===== src/rtl/crank_wheel_gen.sv =====
// Missing-tooth crank trigger-wheel generator: one tooth slot per programmed
// period, with tooth index and a once-per-revolution sync pulse.
module crank_wheel_gen #(
  parameter int PCNT_WIDTH    = 24,
  parameter int TCNT_WIDTH    = 6,
  parameter int TEETH_TOTAL   = 60,
  parameter int TEETH_MISSING = 2
) (
  input  logic                  clk,
  input  logic                  rst,
  input  logic                  ena,
  input  logic [PCNT_WIDTH-1:0] period,
  output logic                  cap_out,
  output logic [TCNT_WIDTH-1:0] tooth_out,
  output logic                  rev,
  output logic                  busy
);

  localparam logic [TCNT_WIDTH-1:0] LAST_TOOTH = TCNT_WIDTH'(TEETH_TOTAL - 1);
  localparam logic [TCNT_WIDTH-1:0] FIRST_GAP  = TCNT_WIDTH'(TEETH_TOTAL - TEETH_MISSING);

  typedef enum logic [1:0] {IDLE, HIGH, LOW, GAP} state_t;

  state_t                state;
  logic [PCNT_WIDTH-1:0] pcnt;
  logic [PCNT_WIDTH-1:0] p_q;
  logic [PCNT_WIDTH-1:0] period_clamped;
  logic [PCNT_WIDTH-1:0] high_last;
  logic [PCNT_WIDTH-1:0] slot_last;
  logic [TCNT_WIDTH-1:0] next_tooth;

  // Periods below 2 would leave no room for both a high and a low phase.
  always_comb begin
    period_clamped = (period < PCNT_WIDTH'(2)) ? PCNT_WIDTH'(2) : period;
    high_last      = (p_q >> 1) - PCNT_WIDTH'(1);
    slot_last      = p_q - PCNT_WIDTH'(1);
    next_tooth     = (tooth_out == LAST_TOOTH) ? '0 : tooth_out + TCNT_WIDTH'(1);
  end

  always_ff @(posedge clk or negedge rst) begin
    if (!rst) begin
      state     <= IDLE;
      pcnt      <= '0;
      p_q       <= PCNT_WIDTH'(2);
      cap_out   <= 1'b0;
      tooth_out <= '0;
      rev       <= 1'b0;
      busy      <= 1'b0;
    end else begin
      rev <= 1'b0;
      case (state)
        IDLE: begin
          if (ena) begin
            state     <= HIGH;
            tooth_out <= '0;
            pcnt      <= '0;
            p_q       <= period_clamped;
            cap_out   <= 1'b1;
            rev       <= 1'b1;
            busy      <= 1'b1;
          end
        end
        HIGH: begin
          pcnt <= pcnt + PCNT_WIDTH'(1);
          if (pcnt == high_last) begin
            state   <= LOW;
            cap_out <= 1'b0;
          end
        end
        LOW, GAP: begin
          if (pcnt != slot_last) begin
            pcnt <= pcnt + PCNT_WIDTH'(1);
          end else if (!ena) begin
            // tooth_out is deliberately held so the stopping slot stays visible.
            state   <= IDLE;
            pcnt    <= '0;
            cap_out <= 1'b0;
            busy    <= 1'b0;
          end else begin
            pcnt      <= '0;
            p_q       <= period_clamped;
            tooth_out <= next_tooth;
            if (next_tooth == '0) begin
              state   <= HIGH;
              cap_out <= 1'b1;
              rev     <= 1'b1;
            end else if (next_tooth >= FIRST_GAP) begin
              state   <= GAP;
              cap_out <= 1'b0;
            end else begin
              state   <= HIGH;
              cap_out <= 1'b1;
            end
          end
        end
        default: state <= IDLE;
      endcase
    end
  end

endmodule

===== config.mk =====
export PLATFORM = ihp-sg13g2
export DESIGN_NAME = crank_wheel_gen
export DESIGN_NICKNAME = d
export VERILOG_FILES = /design/src/rtl/crank_wheel_gen.sv
export SDC_FILE = /design/constraint.sdc
export NUM_CORES = 1
export LEC_CHECK = 0
export ABC_AREA = 0
export BUFFER_PORTS_ARGS = -buffer_cell sg13g2_buf_4
export CORE_MARGIN = 18
export CORE_UTILIZATION = 63
export CTS_BUF_LIST = sg13g2_buf_8
export CTS_CLUSTER_SIZE = 7
export DETAILED_ROUTE_END_ITERATION = 8
export GPL_TIMING_DRIVEN = 1
export PLACE_DENSITY = 0.87
export REMOVE_ABC_BUFFERS = 1
export SLEW_MARGIN = 5
export SYNTH_ARGS = -nofsm -noshare
export SYNTH_HDL_FRONTEND = slang
export SYNTH_SLANG_ARGS = --single-unit
export TNS_END_PERCENT = 100

===== constraint.sdc =====
create_clock -name clk -period 2.5 [get_ports clk]
set_clock_uncertainty 0.2 [all_clocks]
set_input_delay 0.375 -clock clk [delete_from_list [all_inputs] [get_ports clk]]
set_output_delay 0.375 -clock clk [all_outputs]
set_load 0.05 [all_outputs]

==> metrics.md, run 1 <==
| Metric | Value |
|---|---|
| Crit end category | `flop` |
| Detail Placement HPWL | `12.76 mm` |
| Fin. max-slew vios | `0` |
| Type of the most critical hold path | `reg -> reg` |
| Via Count | `4241` |
| RSZ-0062 raised after global routing | `false` |
| Most frequent cell after synthesis | `dfrbpq_1` |
| Tap Count | `0` |
| Share of cells above drive strength 1 | `14.38%` |
| Total global-route track usage | `9.569%` |
| Final Hold Fails | `0` |
| Global routing Metal2 resource utilization | `between 20% and 30%` |
| Die extent in x | `152.6 um` |
| Ys flop type | `dfrbpq_1` |
| Vias in the first global route | `4091` |
| Pin count of the biggest net entering global routing | `17` |
| Final Util | `between 60% and 70%` |
| Number of synthesized register bits | `59` |
| Mapped Cells | `565` |
| Relative slew slack | `88.09%` |
| GRT overflow | `0` |
| Residual DRC | `0` |
| Avg Synthesized Cell Area | `approximately 15 sq um` |
| Clock latency at the later pin of the worst-skew pair | `230 ps` |
| Top-Level Pins | `36` |
| Most frequent cells after synthesis | `59 x dfrbpq_1, 40 x mux2_1, 37 x nand3_1` |
| Clk slew on worst S/H paths | `30 ps` |
| Failing checks | `max-fanout violations` |
| Lkg Pwr | `approximately 310 nW` |
| Root Driver | `buf_8` |
| First-pass GRT wire length | `25.94 mm` |
| PwrDens | `roughly 320 nW/um^2` |
| CTS tree | `built` |
| # hold bufs at CTS | `0` |
| Port bufs | `35` |
| Area growth, synth to finish | `7.436%` |
| Clock buffer depth | `2` |
| First DRT Iteration DRCs | `396` |
| Final Non-Filler Cells | `about 620` |
| Diodes inserted | `0` |
| Placer Congestion | `roughly 0.53` |
| Core Area | `13170 sq um` |
| Total Wirelength | `about 16 mm` |
| Synth top area cells | `dfrbpq_1 34%, mux2_1 8.5%, xnor2_1 5.3%, xor2_1 4.2%, nand3_1 3.9%` |
| Final setup fails | `0` |
| Post-synthesis cell type count | `36` |
| Max-fanout violation count | `1` |
| Overall power | `0.002963 W` |
| Area leader, netlist | `dfrbpq_1` |
| Tmin final | `2332 ps` |
| Antenna violations before repair | `0` |
| Place WS | `approximately 110 ps` |
| Die height | `152.6 um` |
| Maximum VDD drop | `between 0.003 and 0.004 V` |
| Number of fill cells | `about 600` |
| Max Cap Viol | `0` |
| Status | `finished with violations` |
| DR WL/cell | `26.08 um` |
| FF+latch area | `2890 sq um` |
| Metal3 usage | `14.02%` |
| Cell count after placement | `591` |
| Post-synthesis sequential area ratio | `33.75%` |
| ANT nets after route | `0` |
| Slew of the pin with the lowest slew margin | `298.7 ps` |
| Post-synthesis cell area | `8564 sq um` |
| WP data required | `2410 ps` |
| Routed vias/inst | `6.851` |
| GR peak layer | `Metal2` |
| Synth warn | `1` |
| Starting density of the core | `between 60% and 70%` |
| Die Area | `23280 sq um` |
| Worst Setup Path Type | `reg -> reg` |
| Final instance area | `9201 sq um` |
| Clk sinks | `59` |
| Fmax | `0.4288 GHz` |
| Multi-input gate area in the final layout | `4884 sq um` |
| Worst Path Max Fanout | `8` |
| Element type at the critical path start | `flop` |
| Yosys top cell area share | `33.75%` |
| Placed Area | `~8700 sq um` |
| Grt Metal4 use | `0.1962%` |
| Critical Path AT | `~2200 ps` |
| Period utilisation layout | `93.29%` |
| Final net count | `about 640` |
| Initial DRT Pass Iterations | `5` |
| Site row count | `30` |
| Final WS setup | `~170 ps` |
| Num CTS Buffers | `17` |
| Htree depth | `4` |
-- what timing repair did --
action                     4_1_cts  5_1_grt
setup endpoints to repair        0       40
setup buffers                    0        6
resized for setup                0        2
-- layout make-up --
cell class                 instances  area share, %
clock buffer                      17          4.358
multi-input combinational        436          53.09
clock inverter                     5         0.2958
sequential                        59          31.41
inverter                          12         0.7099
timing repair buffer              90          10.14
-- worst paths after layout --
| check | endpoint | slack (ps) | from | cells past startpoint |
|---|---|---|---|---|
| worst max register to register | pcnt[4] | 170 | p_q[5] | 12 |
| worst max-delay path | pcnt[4] | 170 | p_q[5] | 12 |
| max in group asynchronous | p_q[4] | 1270 | rst | 4 |
| worst min-delay path | busy | 130 | busy | 2 |
| worst min register to register | busy | 130 | busy | 2 |
| min in group asynchronous | tooth_out[4] | 170 | rst | 1 |
-- routing by layer --
metal / routed length, um / share of wire [%] / up-vias
Metal5: 81 / 0.50 / -
Metal1: - / - / 2128
Metal3: 6704 / 42 / 195
Metal4: 1104 / 6.8 / 13
Metal2: 8255 / 51 / 1905
-- placed cells by master, fill, tap and decap left out, types with 8 or more instances in the layout --
| master | count |
|---|---|
| dfrbpq_1 | 59 |
| buf_1 | 47 |
| mux2_1 | 40 |
| nand3_1 | 37 |
| buf_4 | 37 |
| nor2_1 | 35 |
| o21ai_1 | 31 |
| xnor2_1 | 31 |
| nor4_1 | 27 |
| nand2_1 | 25 |
| xor2_1 | 25 |
| nand2b_1 | 22 |
| nor2_2 | 22 |
| nor3_1 | 22 |
| inv_1 | 17 |
| nor2b_1 | 17 |
| buf_8 | 17 |
| nand4_1 | 14 |
| a21oi_1 | 14 |
| and2_1 | 9 |
| nand3b_1 | 9 |
| or4_1 | 9 |
| or3_1 | 8 |
| or2_1 | 8 |
-- sequential cells by signal (all words and copies together) (netlist names) --
signal     cells
tooth_out      6
p_q           24
cap_out        1
pcnt          24
state          2
rev            1
busy           1
-- cells by family (layout without fill, tap and decap cells) --
kind of cell / Yosys count / after routing / synth area share, %
DFF: 59 / 59 / 33.75
and+or+nand+nor: 278 / 278 / 31.70
AOI/OAI and AO/OA: 62 / 62 / 7.350
xor gates and xnor gates: 56 / 56 / 9.492
buffers and inverters: 70 / 124 / 9.237
muxes: 40 / 40 / 8.475
-- power by group --
group | switching [W] | internal, W
combinational | 0.000348 | 0.000310
sequential | 0.000112 | 0.00142
clock | 0.000276 | 0.000499
total | 0.000736 | 0.00223
-- critical path, cell delays in order (launching register included) --
cell      delay, ps
dfrbpq_1        240
nor4_2          250
buf_1           140
buf_1           130
nand4_1         130
xnor2_1         120
nor2_1           90
and4_2          220
nand4_1         160
o21ai_1         170
buf_2           170
buf_4           160
nor2_2           40
-- through the flow --
stage	hold WS (ps)	setup TNS [ps]
after floorplan	125.3	-17990
after global placement	98.28	0
after detailed placement	128.6	0
after CTS	126.7	0
after global routing	112.2	0
final	130.1	0
Note: power is estimated with default switching activity, not from simulation.
==> run 2, diff against run 1 <==
--- a/config.mk
+++ b/config.mk
@@ -7,6 +7,7 @@
 export LEC_CHECK = 0
 export ABC_AREA = 0
 export BUFFER_PORTS_ARGS = -buffer_cell sg13g2_buf_4
+export CORE_ASPECT_RATIO = 0.6
 export CORE_MARGIN = 18
 export CORE_UTILIZATION = 63
 export CTS_BUF_LIST = sg13g2_buf_8
==> metrics.md, run 2 (synthesized netlist as in run 1, its figures left out) <==
| Metric | Value |
|---|---|
| Status | `finished with violations` |
| Failing checks | `max-fanout violations` |
| # hold bufs at CTS | `0 (unchanged)` |
| Root Driver | `buf_8` |
| Commonest cells after routing, fill and taps aside | `59 x dfrbpq_1, 40 x mux2_1, 38 x buf_4, 38 x buf_1, 37 x nand3_1` |
| Hold Startpoint | `busy` |
| Period utilisation layout | `94.05% (+0.76 points)` |
| Num CTS Buffers | `17 (unchanged)` |
| Crit end category | `flop` |
| Core Area | `13060 sq um (-0.84%)` |
| Htree depth | `4 (unchanged)` |
| DR WL/cell | `29.27 um (+12%)` |
| Detail Placement HPWL | `14.32 mm (+12%)` |
| Clk slew on worst S/H paths | `30 ps (about the same)` |
| ANT nets after route | `0 (unchanged)` |
| CTS tree | `built` |
| Top-Level Pins | `36 (unchanged)` |
| Max-fanout violation count | `1 (unchanged)` |
| Placed Area | `8793 sq um (+0.77%)` |
| Worst Setup Path Type | `reg -> reg` |
| Share of cells above drive strength 1 | `15.70% (+1.3 points)` |
| Type of the most critical hold path | `reg -> reg` |
| WP data required | `2410 ps (about the same)` |
| Final WS setup | `148.9 ps (-18.91 ps)` |
| Min-Delay Endpoint | `busy` |
| Final Non-Filler Cells | `618 (-0.16%)` |
| FF+latch area | `2890 sq um (unchanged)` |
| Residual DRC | `0 (unchanged)` |
| Port bufs | `35 (unchanged)` |
| Worst Path Max Fanout | `8 (unchanged)` |
| Max stage delay on crit path | `320 ps (+70 ps)` |
| Maximum VDD drop | `0.005505 V (+56%)` |
| RSZ-0062 raised after global routing | `false` |
| Multi-input gate area in the final layout | `4888 sq um (about the same)` |
| WHS Path Cells | `2 (unchanged)` |
| Critical Path AT | `2260 ps (+20 ps)` |
| Initial DRT Pass Iterations | `5 (unchanged)` |
| Die height | `126.3 um (-17%)` |
| Element type at the critical path start | `flop` |
| Critical Path, Cell by Cell | `or4_1 -> nor4_1 -> nand3_1 -> o21ai_1 -> and4_1 -> nand4_1 -> o21ai_1 -> buf_8 -> buf_2 -> nor2_2` |
| Die extent in x | `186.5 um (+22%)` |
| Area growth, synth to finish | `8.305%` |
| Final net count | `642 (-0.16%)` |
| Starting density of the core | `65.56% (+0.55 points)` |
| Max Cap Viol | `0 (unchanged)` |
| Total global-route track usage | `10.63% (+1.1 points)` |
| R2R Path End | `pcnt[9]` |
| Lkg Pwr | `298.4 nW (-4.4%)` |
| Via Count | `4377 (+3.2%)` |
| First-pass GRT wire length | `28.53 mm (+10%)` |
| Slowest cell on crit path | `or4_1` |
| RR Startpoint | `p_q[13]` |
| Clock buffer depth | `2 (unchanged)` |
| Placer Congestion | `0.5327 (-0.13%)` |
| Final Hold Fails | `0 (unchanged)` |
| Tmin final | `2351 ps (+18.90 ps)` |
| Routed vias/inst | `7.083 (+3.4%)` |
| Diodes inserted | `0 (unchanged)` |
| Cell count after placement | `592 (+0.17%)` |
| Fin. max-slew vios | `0 (unchanged)` |
| Pin count of the biggest net entering global routing | `17 (unchanged)` |
| Clock latency at the later pin of the worst-skew pair | `230 ps (about the same)` |
| Fmax | `0.4253 GHz (-0.80%)` |
| Final setup fails | `0 (unchanged)` |
| Most common cell after layout, fill and taps aside | `dfrbpq_1` |
| Die Area | `23560 sq um (+1.2%)` |
| Tap Count | `0 (unchanged)` |
| First DRT Iteration DRCs | `419 (+5.8%)` |
| R2R setup slack | `150 ps (-20 ps)` |
| Place WS | `119.0 ps (+9.097 ps)` |
| Clk sinks | `59 (unchanged)` |
| GRT overflow | `0 (unchanged)` |
| Slew of the pin with the lowest slew margin | `401.0 ps (+102.3 ps)` |
| TNS Setup | `0 ps (unchanged)` |
| Antenna violations before repair | `0 (unchanged)` |
| R2R depth | `10 (-2)` |
| Top flop regs | `p_q: 24 flops, pcnt: 24 flops, tooth_out: 6 flops` |
| Site row count | `23 (-23%)` |
| PwrDens | `323.3 nW/um^2 (+0.38%)` |
| Vias in the first global route | `4299 (+5.1%)` |
| Final instance area | `9275 sq um (+0.81%)` |
| Number of fill cells | `605 (+1.9%)` |
| Most frequent CP cell | `o21ai_1` |
| Relative slew slack | `84.01% (-4.1 points)` |
| Total Wirelength | `18.09 mm (+12%)` |
## run 2: worst max-delay path: cells and delay by family (launching register included)
family,cells,cell delay [ps]
buffers and inverters,2,300
AOI/OAI and AO/OA,2,320
DFF,1,250
and+or+nand+nor,6,1160
## run 2: cell type report
type | instances | share of cell area (%)
Multi-Input combinational cell | 436 | 52.70
Sequential cell | 59 | 31.16
Timing Repair Buffer | 89 | 10.82
Clock buffer | 17 | 4.323
Inverter | 12 | 0.7042
Clock inverter | 5 | 0.2934
## run 2: power by group
group | internal, W | total, W | switching [W]
Clock | 0.000499 | 0.000777 | 0.000278
Sequential | 0.00142 | 0.00155 | 0.000133
Combinational | 0.000311 | 0.000669 | 0.000358
## run 2: worst max-delay path by stage
stage / to / depth (start not counted) / from
floorplan: pcnt[14] / 8 / p_q[3]
global route: state[0] / 10 / p_q[15]
detailed placement: pcnt[3] / 11 / p_q[8]
CTS: pcnt[8] / 11 / p_q[8]
finish: pcnt[9] / 10 / p_q[13]
global placement: pcnt[8] / 11 / p_q[8]
## run 2: timing repair
action,in CTS,in global routing
resized for setup,0,3
setup buffers,0,4
setup endpoints to repair,0,39
endpoints found under the hold margin,0,0
## run 2: metrics by stage
step | hold slack, ps | total power [W] | utilization (%)
5_1_grt | 111.9 | 0.003118 | 71.01
2_1_floorplan | 125.3 | 0.001962 | -
3_3_place_gp | 103.6 | 0.002159 | 67.31
6_report | 133.8 | 0.002999 | 71.01
3_5_place_dp | 115.7 | 0.002202 | 67.31
4_1_cts | 115.2 | 0.002981 | 70.59
## run 2: routing by layer
layer | vias to the layer above | routed length, um | GRT usage (%)
Metal1 | 2123 | - | -
Metal2 | 2018 | 8227 | 24.39
Metal3 | 223 | 8621 | 18.68
Metal4 | 13 | 1093 | 0
Metal5 | - | 143 | 0
==> run 3, diff against run 2 <==
--- a/config.mk
+++ b/config.mk
@@ -9,12 +9,12 @@
 export BUFFER_PORTS_ARGS = -buffer_cell sg13g2_buf_4
 export CORE_ASPECT_RATIO = 0.6
 export CORE_MARGIN = 18
-export CORE_UTILIZATION = 63
-export CTS_BUF_LIST = sg13g2_buf_8
+export CORE_UTILIZATION = 62
+export CTS_BUF_LIST = sg13g2_buf_16
 export CTS_CLUSTER_SIZE = 7
 export DETAILED_ROUTE_END_ITERATION = 8
 export GPL_TIMING_DRIVEN = 1
-export PLACE_DENSITY = 0.87
+export PLACE_DENSITY = 0.86
 export REMOVE_ABC_BUFFERS = 1
 export SLEW_MARGIN = 5
 export SYNTH_ARGS = -nofsm -noshare
==> metrics.md, run 3 (synthesized netlist as in run 1, its figures left out) <==
| Metric | Value |
|---|---|
| Area growth, synth to finish | `12.06%` |
| WP data required | `2390 ps (-20 ps)` |
| Power share of the clock group | `38.1% (+12 points)` |
| Port bufs | `35 (unchanged)` |
| Crit end category | `flop` |
| Hold Startpoint | `busy` |
| Clock buffer depth | `2 (unchanged)` |
| Final Util | `73.00% (+2.0 points)` |
| R2R setup slack | `140 ps (about the same)` |
| Fmax | `0.4235 GHz (-0.44%)` |
| Clk slew on worst S/H paths | `20 ps (about the same)` |
| TNS Setup | `0 ps (unchanged)` |
| Critical Path AT | `2250 ps (about the same)` |
| CTS tree | `built` |
| Die Area | `23850 sq um (+1.2%)` |
| Worst Path Max Fanout | `8 (unchanged)` |
| Element type at the critical path start | `flop` |
| Worst hold slack | `123.2 ps (-10.53 ps)` |
| Clk sinks | `59 (unchanged)` |
| # hold bufs at CTS | `0 (unchanged)` |
| Num CTS Buffers | `17 (unchanged)` |
| Residual DRC | `0 (unchanged)` |
| RR Startpoint | `p_q[8]` |
| Share of cells above drive strength 1 | `14.49% (-1.2 points)` |
| Die height | `127.0 um (+0.57%)` |
| First-pass GRT wire length | `29.66 mm (+4.0%)` |
| Worst Setup Path Type | `reg -> reg` |
| Vias in the first global route | `4527 (+5.3%)` |
| Switch share | `24.32% (-1.4 points)` |
| RSZ-0062 raised after global routing | `false` |
| Tmin final | `2361 ps (+10.33 ps)` |
| Max-fanout violation count | `1 (unchanged)` |
| Combinational share of power | `18.8% (-3.5 points)` |
| Top-Level Pins | `36 (unchanged)` |
| R2R depth | `11 (+1)` |
| Placed Area | `8758 sq um (-0.39%)` |
| Htree depth | `4 (unchanged)` |
| Relative slew slack | `83.97% (about the same)` |
| Diodes inserted | `0 (unchanged)` |
| ANT nets after route | `0 (unchanged)` |
| Root Driver | `buf_16` |
| Via Count | `4388 (+0.25%)` |
| Reg power frac | `43.1% (-8.7 points)` |
| Initial DRT Pass Iterations | `5 (unchanged)` |
| Fin. max-slew vios | `0 (unchanged)` |
| Routed vias/inst | `7.066 (-0.23%)` |
| Critical path startpoint | `p_q[8]` |
| Final Hold Fails | `0 (unchanged)` |
| Pin count of the biggest net entering global routing | `17 (unchanged)` |
| Die extent in x | `187.7 um (+0.65%)` |
| Detail Placement HPWL | `14.07 mm (-1.7%)` |
| DR WL/cell | `29.80 um (+1.8%)` |
| Clock latency at the later pin of the worst-skew pair | `210 ps (-20 ps)` |
| WHS Path Cells | `2 (unchanged)` |
| Starting density of the core | `65.15% (-0.42 points)` |
| GRT overflow | `0 (unchanged)` |
| Top flop regs | `p_q: 24 flops, pcnt: 24 flops, tooth_out: 6 flops` |
| Total global-route track usage | `10.85% (+0.22 points)` |
| Final setup fails | `0 (unchanged)` |
| Lkg Pwr | `302.9 nW (+1.5%)` |
| Slew of the pin with the lowest slew margin | `402.0 ps (+0.9713 ps)` |
| Int Pwr | `0.002714 W (+22%)` |
| Type of the most critical hold path | `reg -> reg` |
| Final net count | `645 (+0.47%)` |
| Maximum VDD drop | `0.007264 V (+32%)` |
| Final instance area | `9596 sq um (+3.5%)` |
| Period utilisation layout | `94.46% (+0.41 points)` |
| Max Cap Viol | `0 (unchanged)` |
| PwrDens | `373.7 nW/um^2 (+16%)` |
| Placer Congestion | `0.5200 (-2.4%)` |
| Failing checks | `max-fanout violations` |
| Most common cell after layout, fill and taps aside | `dfrbpq_1` |
| Total Wirelength | `18.51 mm (+2.3%)` |
| Tap Count | `0 (unchanged)` |
| Core Area | `13150 sq um (+0.64%)` |
| Status | `finished with violations` |
| Sw power | `0.0008721 W (+13%)` |
| First DRT Iteration DRCs | `362 (-14%)` |
| Commonest cells after routing, fill and taps aside | `59 x dfrbpq_1, 48 x buf_1, 40 x mux2_1, 37 x nand3_1, 36 x buf_4` |
| Antenna violations before repair | `0 (unchanged)` |
| Site row count | `23 (unchanged)` |
-- run 3: repair_timing --
item | CTS | global route
endpoints found under the setup margin | 0 | 20
setup buffers | 0 | 5
resized for setup | 0 | 1
-- run 3: area by class of cell --
class / instances / area, sq um
clock buffers: 17 / 771.1
clock inverters: 5 / 27.22
fillers: 530 / 3549
inverters: 12 / 65.32
multi-input cells: 436 / 4884
flip-flops and latches: 59 / 2890
repair buffers: 92 / 958.0
-- run 3: power groups by stage --
stage / clock network [W] / logic [W] / registers, W
after floorplan: 0 / 0.000413 / 0.00155
after global placement: 0 / 0.000618 / 0.00154
after detailed placement: 0 / 0.000647 / 0.00155
after CTS: 0.00138 / 0.000656 / 0.00154
after global routing: 0.00142 / 0.000732 / 0.00156
final: 0.00137 / 0.000676 / 0.00154
-- run 3: path summary, 6_finish.rpt --
path,to
setup / recovery,state[1]
hold / removal,busy
setup reg to reg,state[1]
hold reg to reg,busy
max in group asynchronous,pcnt[7]
min in group asynchronous,tooth_out[0]
-- run 3: worst max-delay path: stages (launching register included) --
cell	delay (ps)
dfrbpq_1	190
nor2_2	80
buf_1	200
nand3_1	140
buf_1	170
buf_1	150
nor3_1	280
mux2_1	240
a22oi_1	110
nand4_1	210
nor2b_1	160
a21o_1	110
-- run 3: metal layers --
metal	vias up	track usage, %	routed length, um
Metal2	2042	24.81	8284
Metal4	16	0.5447	927
Metal5	-	0.1299	134
Metal1	2124	-	-
Metal3	206	18.76	9161
-- run 3: metrics by stage --
stage | cells | power (W) | setup WS [ps]
floorplan | 507 | 0.001962 | -731.1
global placement | 594 | 0.002159 | 214.5
detailed placement | 594 | 0.002192 | 114.6
CTS | 616 | 0.003572 | 37.57
global route | 621 | 0.003706 | 3.669
finish | 621 | 0.003586 | 138.5
